**src/rtl/hamming_secded_enlace.sv**
```systemverilog
// SEC-DED Hamming(8,4) link: encode, channel corruption, syndrome, correct.
// Three register stages; one word accepted per clock with no back-pressure.
module hamming_secded_enlace (
  input  logic       reloj,
  input  logic       reinicio_n,
  input  logic [3:0] dato_entrada,
  input  logic [3:0] dato_error,
  output logic [7:0] palabra,
  output logic [7:0] recibido,
  output logic       s1,
  output logic       s2,
  output logic       s3,
  output logic       st,
  output logic       error_simple,
  output logic       error_doble,
  output logic [3:0] corregido,
  output logic [7:0] palabra_corregida,
  output logic       simplerror_detectado,
  output logic       doblerror_detectado,
  output logic       led_doblerror
);

  // Codeword bit i is Hamming position i; bit 0 holds overall parity.
  function automatic logic [7:0] encode(input logic [3:0] d);
    logic [7:0] w;
    w      = '0;
    w[3]   = d[0];
    w[5]   = d[1];
    w[6]   = d[2];
    w[7]   = d[3];
    w[1]   = d[0] ^ d[1] ^ d[3];
    w[2]   = d[0] ^ d[2] ^ d[3];
    w[4]   = d[1] ^ d[2] ^ d[3];
    w[0]   = ^w[7:1];
    return w;
  endfunction

  // Stage 1 state
  logic [7:0] palabra_q, palabra_d;
  logic [3:0] dato_error_q, dato_error_d;

  // Stage 2 state
  logic [7:0] recibido_q, recibido_d;
  logic       s1_q, s1_d;
  logic       s2_q, s2_d;
  logic       s3_q, s3_d;
  logic       st_q, st_d;
  logic       error_simple_q, error_simple_d;
  logic       error_doble_q, error_doble_d;

  // Stage 3 state
  logic [7:0] palabra_corregida_q, palabra_corregida_d;
  logic [3:0] corregido_q, corregido_d;
  logic       simplerror_q, simplerror_d;
  logic       doblerror_q, doblerror_d;
  logic       led_q, led_d;

  logic [2:0] syn_q;
  logic [7:0] flip_mask;

  always_comb begin
    palabra_d    = encode(dato_entrada);
    dato_error_d = dato_error;
  end

  // Channel model overwrites the data positions; parity bits travel intact.
  always_comb begin
    recibido_d     = {dato_error_q[3], dato_error_q[2], dato_error_q[1], palabra_q[4],
                      dato_error_q[0], palabra_q[2:0]};
    s1_d           = recibido_d[1] ^ recibido_d[3] ^ recibido_d[5] ^ recibido_d[7];
    s2_d           = recibido_d[2] ^ recibido_d[3] ^ recibido_d[6] ^ recibido_d[7];
    s3_d           = recibido_d[4] ^ recibido_d[5] ^ recibido_d[6] ^ recibido_d[7];
    st_d           = ^recibido_d;
    error_simple_d = st_d;
    error_doble_d  = !st_d && ({s3_d, s2_d, s1_d} != 3'b000);
  end

  assign syn_q = {s3_q, s2_q, s1_q};

  // A zero syndrome with odd parity means p0 itself flipped, so the shift lands on bit 0.
  always_comb begin
    flip_mask = 8'h00;
    if (error_simple_q) begin
      flip_mask = 8'h01 << syn_q;
    end
    palabra_corregida_d = recibido_q ^ flip_mask;
    corregido_d         = {palabra_corregida_d[7], palabra_corregida_d[6],
                           palabra_corregida_d[5], palabra_corregida_d[3]};
    simplerror_d        = error_simple_q;
    doblerror_d         = error_doble_q;
    led_d               = error_doble_q;
  end

  always_ff @(posedge reloj or negedge reinicio_n) begin
    if (!reinicio_n) begin
      palabra_q           <= '0;
      dato_error_q        <= '0;
      recibido_q          <= '0;
      s1_q                <= 1'b0;
      s2_q                <= 1'b0;
      s3_q                <= 1'b0;
      st_q                <= 1'b0;
      error_simple_q      <= 1'b0;
      error_doble_q       <= 1'b0;
      palabra_corregida_q <= '0;
      corregido_q         <= '0;
      simplerror_q        <= 1'b0;
      doblerror_q         <= 1'b0;
      led_q               <= 1'b0;
    end else begin
      palabra_q           <= palabra_d;
      dato_error_q        <= dato_error_d;
      recibido_q          <= recibido_d;
      s1_q                <= s1_d;
      s2_q                <= s2_d;
      s3_q                <= s3_d;
      st_q                <= st_d;
      error_simple_q      <= error_simple_d;
      error_doble_q       <= error_doble_d;
      palabra_corregida_q <= palabra_corregida_d;
      corregido_q         <= corregido_d;
      simplerror_q        <= simplerror_d;
      doblerror_q         <= doblerror_d;
      led_q               <= led_d;
    end
  end

  assign palabra              = palabra_q;
  assign recibido             = recibido_q;
  assign s1                   = s1_q;
  assign s2                   = s2_q;
  assign s3                   = s3_q;
  assign st                   = st_q;
  assign error_simple         = error_simple_q;
  assign error_doble          = error_doble_q;
  assign corregido            = corregido_q;
  assign palabra_corregida    = palabra_corregida_q;
  assign simplerror_detectado = simplerror_q;
  assign doblerror_detectado  = doblerror_q;
  assign led_doblerror        = led_q;

endmodule

```
**config.mk**
```make
export PLATFORM = ihp-sg13g2
export DESIGN_NAME = hamming_secded_enlace
export DESIGN_NICKNAME = d
export VERILOG_FILES = /design/src/rtl/hamming_secded_enlace.sv
export SDC_FILE = /design/constraint.sdc
export NUM_CORES = 1
export LEC_CHECK = 0
export BUFFER_PORTS_ARGS = -buffer_cell sg13g2_buf_4
export CORE_AREA = 22 22 95 98
export CTS_CLUSTER_DIAMETER = 200
export CTS_CLUSTER_SIZE = 4
export DETAILED_ROUTE_END_ITERATION = 8
export DIE_AREA = 0 0 117 120
export GPL_TIMING_DRIVEN = 0
export PLACE_DENSITY = 0.75
export SLEW_MARGIN = 20
export SYNTH_ARGS = -nofsm -noshare
export SYNTH_HDL_FRONTEND = slang
export SYNTH_SLANG_ARGS = --single-unit
```
**constraint.sdc**
```tcl
create_clock -name reloj -period 0.99 [get_ports reloj]
set_clock_uncertainty 0.2 [all_clocks]
set_input_delay 0.099 -clock reloj [delete_from_list [all_inputs] [get_ports reloj]]
set_output_delay 0.099 -clock reloj [all_outputs]
set_load 0.005 [all_outputs]
```
== Word-level counts from Yosys, hierarchy flattened ==
Index checks and enable logic that the tools add are counted.

* Register bits: 39
* Input port bits: 10

* Bitwise gates (word level): 16
* Shift-type cells: 1
* Reductions and logical operators: 5
* Muxes and demuxes: 1

{| class="wikitable"
|+ Operators by type and width
! cell !! number
|-
| $xor 1x1->1 || 15
|-
| $mux 8 || 1
|-
| $reduce_xor 8->1 || 1
|-
| $shl 1x3->8 const A || 1
|-
| $xor 8x8->8 || 1
|-
| $reduce_xor 7->1 || 1
|-
| $reduce_bool 3->1 || 1
|-
| $logic_and 1x1->1 || 1
|-
| $logic_not 1->1 || 1
|}

== Depth between registers and ports, before layout ==
Gate-level depths: netlist of the first run.

* Depth after elaboration: 5
* Depth in mapped cells: 4
* Depth with buffers taken out: 4

== Worst setup path after synthesis of the first run ==
OpenSTA, ideal clock, no wires.

* Kind: reg2reg
* Start point: register dato_error_q[0]
* End point: register error_doble_q (netlist: error_doble)
* Path buffers: 0
* Arrival time: 0.649 ns
* Cell stages (with the launch flop): 5
* Clock period less this slack: 0.976 ns
* Data required time: 0.664 ns
* Slack: 0.014 ns
* Path through: dfrbpq_1 > xor2_1 > xnor2_1 > or2_1 > o21ai_1

* Word-level cells in the longest chain between the ends: 5
* Elaborated cells on any way between the ends: 10

{| class="wikitable"
|+ Ends and longest elaborated chain
! item !! RTL line !! source
|-
| start, declared || 40 || <nowiki>logic [3:0] dato_error_q, dato_error_d;</nowiki>
|-
| start signal, assigned || 112 || <nowiki>dato_error_q <= dato_error_d;</nowiki>
|-
| $xor 1x1->1, on equally long branches (3 in series) || 70, 71 ||
|-
| $reduce_bool 3->1 || 75 || <nowiki>error_doble_d = !st_d && ({s3_d, s2_d, s1_d} != 3'b000);</nowiki>
|-
| $logic_and 1x1->1 (*) || 75 ||
|-
| net error_doble_d || 49 || <nowiki>logic error_doble_q, error_doble_d;</nowiki>
|-
| end signal, assigned || 119 || <nowiki>error_doble_q <= error_doble_d;</nowiki>
|-
| end, declared || 49 ||
|}

Mark *: on every way through the listed nets, which the timed path passes. The rest lies on a longest branch.

== Final worst setup path of the first run ==
* Start point: register dato_error_q[3]
* End point: register error_doble_q (netlist: error_doble)

* Word-level cells in the longest chain between the ends: 3
* Elaborated cells on any way between the ends: 7

{| class="wikitable"
|+ Ends and longest elaborated chain
! item !! RTL line !! source
|-
| $xor 1x1->1 || 70 || <nowiki>s1_d = recibido_d[1] ^ recibido_d[3] ^ recibido_d[5] ^ recibido_d[7];</nowiki>
|-
| net s1_d || 44 || <nowiki>logic s1_q, s1_d;</nowiki>
|-
| $reduce_bool 3->1 || 75 ||
|-
| $logic_and 1x1->1 || 75 ||
|-
| net error_doble_d || 49 ||
|}

The timed path passes the listed nets, and every way through them passes these cells.

==> results.cfg, run 1 <==
[cts]
cts_buffer_depth = 2
cts_tree = built
cts_buffers = 9
cts_root_buf = buf_4
cts_htree_levels = 3
path_clk_slew_ns = 0.04
insertion_delay_ns = 0.21
clock_sinks = 35

[final_layout]
drive_above_1_share = 0.378
syn2layout_area_growth_pct = 48.3
utilization = 0.643
instances_no_fill = 164
regArea_um2 = 1720
antenna_cells = 0
final_nets = 171
multi_input_area_um2 = 495
fillCellCount = 253

[grt]
antenna_found_initial = 0
first_global_vias = 835
grt_pass1_wl_mm = 6.06
grt_overflow_total = 0
grt_max_degree = 9
grt_use_total = 0.0423

[sta]
drv_fanout = 0
slew_headroom = 0.904
fin_crit_ns = 1.03
max_freq_mhz = 967
hold_violations = 0
rsz0062_at_grt = true
maxSlewViolCount = 0
setup_tns_ns = -0.0682
setup_viol = 2
setup_ws_ns = -0.0436
finalCritPeriodShare = 1.04
worst_pin_slew_ns = 0.242

[power]
power_switching_w = 0.000729
ir_worst_vdd_uv = 5940
p_comb_frac = 0.209
p_int_w = 0.00311
seq_power_share = 0.618
p_per_area_nw_per_um2 = 1150
power_frac_clock = 0.174
p_sw_frac = 0.190
leakage_nw = 144

[synthesis]
netlist_area_um2 = 2260
yosysTopAreaCell = dfrbpq_1
ys_ff_latch = 35
synth_warnings = 1
ys_seq_area_frac = 0.760
ys_top_cells_by_area = dfrbpq_1 (76%), xnor2_1 (13%), xor2_1 (3.2%)
avgSynthCellArea_um2 = 27.9
syn_inst = 81
synth_top_area_frac = 0.760
synth.most_common_cell = dfrbpq_1
yosysUniqueCellTypes = 13
synthTopCellsByCount = dfrbpq_1 (35), xnor2_1 (20), buf_1 (6)
ys.flop_type = dfrbpq_1
synth_fp_nets = 91

[detailed_routing]
drtIter0Drc = 18
ant_nets = 0
wl_per_cell_um = 25.1
vias = 822
drt_wl_total_mm = 4.11
drt_pre_antenna_iters = 3
drcViolationCount = 0
vias_per_cell = 5.01

[placed_design]
post-place-ws_ns = -0.0827
io_buffers = 46
dp.cells = 133
routabilityCongestion = 0.547
dp.final_hpwl_mm = 3.10

[die]
rows = 19
num_io_pins = 47
n_tap_cell = 0
die_h_um = 120
die_w_um = 117
dieArea_um2 = 14000
start_util = 0.434
core_um2 = 5210

[setup_path]
critPathMaxStageDelay_ns = 0.19
ff2ff_path_depth = 5
path_common_cell = xnor2_1
cp.arrival_ns = 0.92
cpLargestDelayFamily = XOR/XNOR gates
crit_chain = xnor2_1, buf_1, xnor2_1, nor2_1, o21ai_1
r2r_start = dato_error_q[3]
r2r_slack_ns = -0.04
cp-end-kind = flop
timing.rr.end = error_doble
crit_buf_inv = 1
crit_type = reg2reg
required_ns = 0.88
cp-start-kind = flop
slowest_stage = dfrbpq_2
worstPathMaxFanout = 3
crit_start = dato_error_q[3]

[outcome]
outcome = finished with violations
violations = negative setup slack

[min_path]
min_path_type = reg2reg
hold_path_depth = 0
min_from = error_doble
holdPathEnd = led_doblerror

[job]
drv_cap = 0
[worst max-delay path by stage]
stage	depth (start not counted)	slack (ns)	endpoint
after floorplan	4	0.01	error_doble
after global placement	4	-0.06	error_doble
after detailed placement	4	-0.08	error_doble
after CTS	4	-0.03	error_doble
after global routing	5	-0.1	error_doble
final	5	-0.04	error_doble
[state kept, by name, indices dropped and copies added (netlist names)]
register	cells
palabra_corregida	7
error_doble	1
palabra	8
s1	1
error_simple	1
s2	1
s3	1
led_doblerror	1
corregido	1
recibido	8
dato_error_q	4
simplerror_detectado	1
[placed cells by master (no fill, tap or decap)]
master,instances
xnor2_1,20
inv_1,7
o21ai_1,1
nand3_1,4
nor2_1,1
nand2_2,1
buf_4,55
dfrbpq_1,31
or2_1,1
nand4_1,3
dlygate4sd3_1,9
xor2_1,5
dfrbpq_2,4
buf_2,1
buf_1,19
nor2b_2,1
and4_1,1
[power by group through the flow]
stage	clock, W	sequential, W	combinational, W
finish	0.000666	0.00237	0.000801
detailed placement	0	0.00238	0.000735
floorplan	0	0.00236	0.000223
CTS	0.000690	0.00237	0.000774
global placement	0	0.00237	0.000722
global route	0.000744	0.00239	0.000861
[stage by stage]
step	cell area, um^2	power (W)	hold WS (ns)
3_5_place_dp	2970	0.00312	-0.00847
4_1_cts	3280	0.00383	0.000258
5_1_grt	3350	0.00400	0.0218
6_report	3350	0.00384	0.0118
3_3_place_gp	2920	0.00309	-0.00854
2_1_floorplan	2260	0.00258	-0.0688
[logic make-up after synthesis]
| kind of cell | Yosys count | share of synthesized area |
|---|---|---|
| compound gates | 1 | 0.00402 |
| buf+inv | 8 | 0.0241 |
| simple gates | 12 | 0.0514 |
| flops | 35 | 0.760 |
| xor+xnor | 25 | 0.161 |
[metal layers]
metal	share of wire	up-vias	GRT usage	routed length, um
Metal5	0	-	0	0
Metal4	0.0063	0	0	26
Metal3	0.49	2	0.0727	2020
Metal2	0.50	371	0.100	2070
Metal1	-	449	-	-
[cell type report]
cell class / count / area share
buffer: 6 / 0.0130
timing repair buffer: 69 / 0.274
multi-input combinational: 38 / 0.148
clock inverter: 5 / 0.00813
sequential: 35 / 0.514
inverter: 2 / 0.00325
clock buffer: 9 / 0.0390
[what timing repair did]
action | CTS | global route
endpoints found under the hold margin | 12 | 1
setup endpoints to repair | 6 | 8
hold buffers | 8 | 1
setup buffers | 2 | 6
resized for setup | 3 | 4
pin swaps | 4 | 7
Note: power is estimated with default switching activity, not from simulation.
==> run 2, diff against run 1 <==
--- a/config.mk
+++ b/config.mk
@@ -13,6 +13,7 @@
 export DIE_AREA = 0 0 117 120
 export GPL_TIMING_DRIVEN = 0
 export PLACE_DENSITY = 0.75
+export SKIP_CTS_REPAIR_TIMING = 1
 export SLEW_MARGIN = 20
 export SYNTH_ARGS = -nofsm -noshare
 export SYNTH_HDL_FRONTEND = slang
==> constraint.sdc (replaced) <==
create_clock -name reloj -period 0.99 [get_ports reloj]
set_clock_uncertainty 0.2 [all_clocks]
set_input_delay 0.1485 -clock reloj [delete_from_list [all_inputs] [get_ports reloj]]
set_output_delay 0.1485 -clock reloj [all_outputs]
set_load 0.005 [all_outputs]
==> results.cfg, run 2 (same netlist as run 1, synthesis figures left out) <==
[outcome]
outcome = finished with violations
violations = negative setup slack

[detailed_routing]
ant_nets = 0
vias_per_cell = 4.99
drtIter0Drc = 29
wl_metal3_mm = 1.99
vias = 808
drt_pre_antenna_iters = 4
wl_per_cell_um = 25.0
drcViolationCount = 0
drt_wl_total_mm = 4.05
wl_metal2_mm = 2.03
wl_metal4_um = 15

[min_path]
holdPathEnd = led_doblerror
hold_path_depth = 0
min_from = error_doble
min_path_type = reg2reg

[die]
num_io_pins = 47
start_util = 0.434
dieArea_um2 = 14000
n_tap_cell = 0
core_um2 = 5210
rows = 19
die_h_um = 120
die_w_um = 117

[sta]
setup_viol = 3
hold_violations = 0
whs_ns = 0.0104
fin_crit_ns = 1.03
setup_tns_ns = -0.0897
max_freq_mhz = 974
finalCritPeriodShare = 1.04
setup_ws_ns = -0.0366
drv_fanout = 0
rsz0062_at_grt = true
worst_pin_slew_ns = 0.239
slew_headroom = 0.905
maxSlewViolCount = 0

[cts]
clock_sinks = 35
cts_root_buf = buf_4
path_clk_slew_ns = 0.04
cts_buffers = 9
cts_tree = built
cts_htree_levels = 3
cts_buffer_depth = 2
insertion_delay_ns = 0.21

[placed_design]
dp.final_hpwl_mm = 3.10
routabilityCongestion = 0.547
io_buffers = 46
place_area_um2 = 2970

[setup_path]
required_ns = 0.87
r2r_start = dato_error_q[3]
path_common_cell = xnor2_1
cp-end-kind = flop
ff2ff_path_depth = 4
slowest_stage = dlygate4sd3_1
timing.rr.end = error_doble
cpLargestDelayFamily = buffers and inverters
cp.arrival_ns = 0.90
critPathMaxStageDelay_ns = 0.35
crit_buf_inv = 2
cp-start-kind = input pin
crit_type = in2reg
worstPathMaxFanout = 3
r2r_slack_ns = -0.03
crit_chain = dlygate4sd3_1, buf_4, xnor2_1, xnor2_1

[final_layout]
mostFrequentLayoutCell = buf_4
final_nets = 169
layout_common_cells = buf_4 (55), dfrbpq_1 (27), xnor2_1 (20), buf_1 (19)
utilization = 0.639
syn2layout_area_growth_pct = 47.3
drive_above_1_share = 0.395
final_area_um2 = 3330
fillCellCount = 254
antenna_cells = 0

[job]
drv_cap = 0

[grt]
first_global_vias = 794
grt_use_total = 0.0405
antenna_found_initial = 0
grt_overflow_total = 0
grt_max_degree = 9
grt_pass1_wl_mm = 5.77

[power]
leakage_nw = 145
p_per_area_nw_per_um2 = 1150
p_sw_frac = 0.188
power_frac_clock = 0.174
seq_power_share = 0.619
power.total_w = 0.00383
p_int_w = 0.00311
p_comb_frac = 0.207
power_switching_w = 0.000721
ir_worst_vdd_uv = 5970
## run 2: power by group through the flow
stage	Combinational, W	Clock, W	Sequential, W
floorplan	0.000223	0	0.00236
global placement	0.000722	0	0.00237
detailed placement	0.000735	0	0.00238
CTS	0.000738	0.000690	0.00236
global route	0.000855	0.000744	0.00239
finish	0.000793	0.000665	0.00237
## run 2: cell type report
cell class / instances / area, um^2 / share of cell area
plain buffers: 6 / 43.5 / 0.0131
multi-input cells: 38 / 492 / 0.148
inverters: 2 / 10.9 / 0.00327
clock buffers: 9 / 131 / 0.0393
repair buffers: 67 / 893 / 0.268
flip-flops and latches: 35 / 1730 / 0.520
clock inverters: 5 / 27.2 / 0.00818
## run 2: worst max-delay path by stage
stage | startpoint | endpoint | slack [ns] | depth (start not counted)
after floorplan | dato_error_q[0] | error_doble | 0.01 | 4
after global placement | dato_error_q[3] | error_doble | -0.06 | 4
after detailed placement | dato_error_q[3] | error_doble | -0.08 | 4
after CTS | dato_error_q[3] | error_doble | -0.1 | 4
after global routing | dato_error_q[0] | error_doble | -0.08 | 5
final | dato_entrada[3] | palabra[2] | -0.04 | 4
## run 2: worst reg2reg max path, stage delays in order, from the launching register on
cell and delay [ns]:
dfrbpq_2 0.19, xnor2_1 0.12, xnor2_1 0.16, or2_1 0.13, o21ai_1 0.09
## run 2: through the flow
stage / setup WS, ns / std cells
final: -0.0366 / 162
after global routing: -0.0765 / 162
after CTS: -0.0983 / 147
after detailed placement: -0.0827 / 133
after global placement: -0.0639 / 127
after floorplan: 0.0144 / 81
## run 2: routing by layer
layer,GRT usage,part of all wire,vias to the layer above
Metal5,0,0.0020,-
Metal1,-,-,447
Metal2,0.0929,0.50,354
Metal3,0.0717,0.49,4
Metal4,0,0.0037,3
==> run 3, diff against run 2 <==
--- a/config.mk
+++ b/config.mk
@@ -13,6 +13,7 @@
 export DIE_AREA = 0 0 117 120
 export GPL_TIMING_DRIVEN = 0
 export PLACE_DENSITY = 0.75
+export SETUP_SLACK_MARGIN = 0.1
 export SKIP_CTS_REPAIR_TIMING = 1
 export SLEW_MARGIN = 20
 export SYNTH_ARGS = -nofsm -noshare
==> results.cfg, run 3 (same netlist as run 1, synthesis figures left out) <==
[sta]
drv_fanout = 0
whs_ns = -0.00906
setup_ws_ns = -0.0883
worst_pin_slew_ns = 0.218
rsz0062_at_grt = true
hold_violations = 2
slew_headroom = 0.913
finalCritPeriodShare = 1.09
fin_crit_ns = 1.08
setup_viol = 4
maxSlewViolCount = 0
max_freq_mhz = 927

[power]
p_int_w = 0.00324
leakage_nw = 143
power.total_w = 0.00400
p_per_area_nw_per_um2 = 1160
ir_worst_vdd_uv = 3730
p_comb_frac = 0.229
seq_power_share = 0.600
p_sw_frac = 0.191
power_switching_w = 0.000763
power_frac_clock = 0.171

[min_path]
holdPathEnd = palabra[2]
hold_path_depth = 3
min_path_type = in2reg
min_from = dato_entrada[2]

[die]
num_io_pins = 47
core_um2 = 5210
die_h_um = 120
n_tap_cell = 0
dieArea_um2 = 14000
rows = 19
die_w_um = 117
start_util = 0.434

[grt]
grt_use_total = 0.0407
grt_pass1_wl_mm = 5.80
first_global_vias = 795
grt_overflow_total = 0
antenna_found_initial = 0
grt_max_degree = 9

[placed_design]
io_buffers = 46
dp.final_hpwl_mm = 3.21
routabilityCongestion = 0.577

[setup_path]
cp.arrival_ns = 0.97
critPathMaxStageDelay_ns = 0.21
cp-start-kind = flop
cpLargestDelayFamily = XOR/XNOR gates
cp-end-kind = flop
timing.rr.end = error_simple
slowest_stage = dfrbpq_2
r2r_slack_ns = -0.09
crit_buf_inv = 1
crit_type = reg2reg
path_common_cell = xor2_1
ff2ff_path_depth = 4
r2r_start = dato_error_q[0]
required_ns = 0.88
worstPathMaxFanout = 3
crit_chain = xor2_1, xnor2_1, buf_1, xor2_1

[detailed_routing]
wl_metal2_mm = 2.23
drtIter0Drc = 19
vias_per_cell = 5.07
wl_metal4_um = 22
wl_per_cell_um = 26.5
vias = 831
drcViolationCount = 0
drt_wl_total_mm = 4.35
wl_metal3_mm = 2.10
ant_nets = 0
drt_pre_antenna_iters = 4

[cts]
cts_buffer_depth = 2
clock_sinks = 35
insertion_delay_ns = 0.21
cts_tree = built
cts_root_buf = buf_4
cts_htree_levels = 3
path_clk_slew_ns = 0.04
cts_buffers = 9

[final_layout]
regArea_um2 = 1740
mostFrequentLayoutCell = buf_4
layout_common_cells = buf_4 (46), xnor2_1 (20), dfrbpq_1 (20), buf_1 (15), dfrbpq_2 (15)
multi_input_area_um2 = 492
antenna_cells = 0
final_nets = 170
fillCellCount = 237
drive_above_1_share = 0.476
syn2layout_area_growth_pct = 52.7

[outcome]
outcome = finished with violations
violations = negative hold slack, negative setup slack

[job]
drv_cap = 0
run 3: changes by cell type in the layout (fill, tap and decap cells not counted), sizes merged:
cell and delta:
buf +2
run 3: how the worst max path moves through the flow:
stage	endpoint	slack, ns	cells past startpoint	from
3_5_place_dp	error_doble	-0.07	4	dato_error_q[0]
3_3_place_gp	error_doble	-0.05	4	dato_error_q[0]
5_1_grt	error_simple	-0.14	4	dato_error_q[3]
4_1_cts	error_doble	-0.07	4	dato_error_q[3]
2_1_floorplan	error_doble	0.04	4	palabra[1]
6_report	error_simple	-0.09	4	dato_error_q[0]
run 3: cell type report:
type,count,share of cell area
buffer,6,0.0153
multi-input combinational,38,0.143
clock inverter,5,0.00789
sequential,35,0.505
timing repair buffer,68,0.285
clock buffer,10,0.0400
inverter,2,0.00368
run 3: stage by stage:
step | instance area, um^2 | instances | setup TNS, ns | util | worst slack, ns
CTS | 3140 | 147 | -0.101 | 0.602 | -0.0672
detailed placement | 2970 | 132 | -1.38 | 0.571 | -0.0749
global route | 3450 | 164 | -0.523 | 0.662 | -0.141
floorplan | 2270 | 81 | 0 | - | 0.0402
finish | 3450 | 164 | -0.194 | 0.662 | -0.0883
global placement | 2930 | 127 | -0.0453 | 0.564 | -0.0453
run 3: worst register-to-register path: stages, from the launching register on:
cell and delay, ns:
dfrbpq_2 0.21, xor2_1 0.16, xnor2_1 0.18, buf_1 0.12, xor2_1 0.09
run 3: power by group through the flow:
stage,clock network (W),registers [W],logic (W)
6_report,0.000684,0.00240,0.000918
5_1_grt,0.000758,0.00242,0.000982
4_1_cts,0.000700,0.00237,0.000747
3_5_place_dp,0,0.00239,0.000744
3_3_place_gp,0,0.00238,0.000729
2_1_floorplan,0,0.00237,0.000230
run 3: routing by layer:
layer / track usage / share of wire
Metal4: 0 / 0.0051
Metal5: 0 / 0
Metal2: 0.0904 / 0.51
Metal3: 0.0742 / 0.48
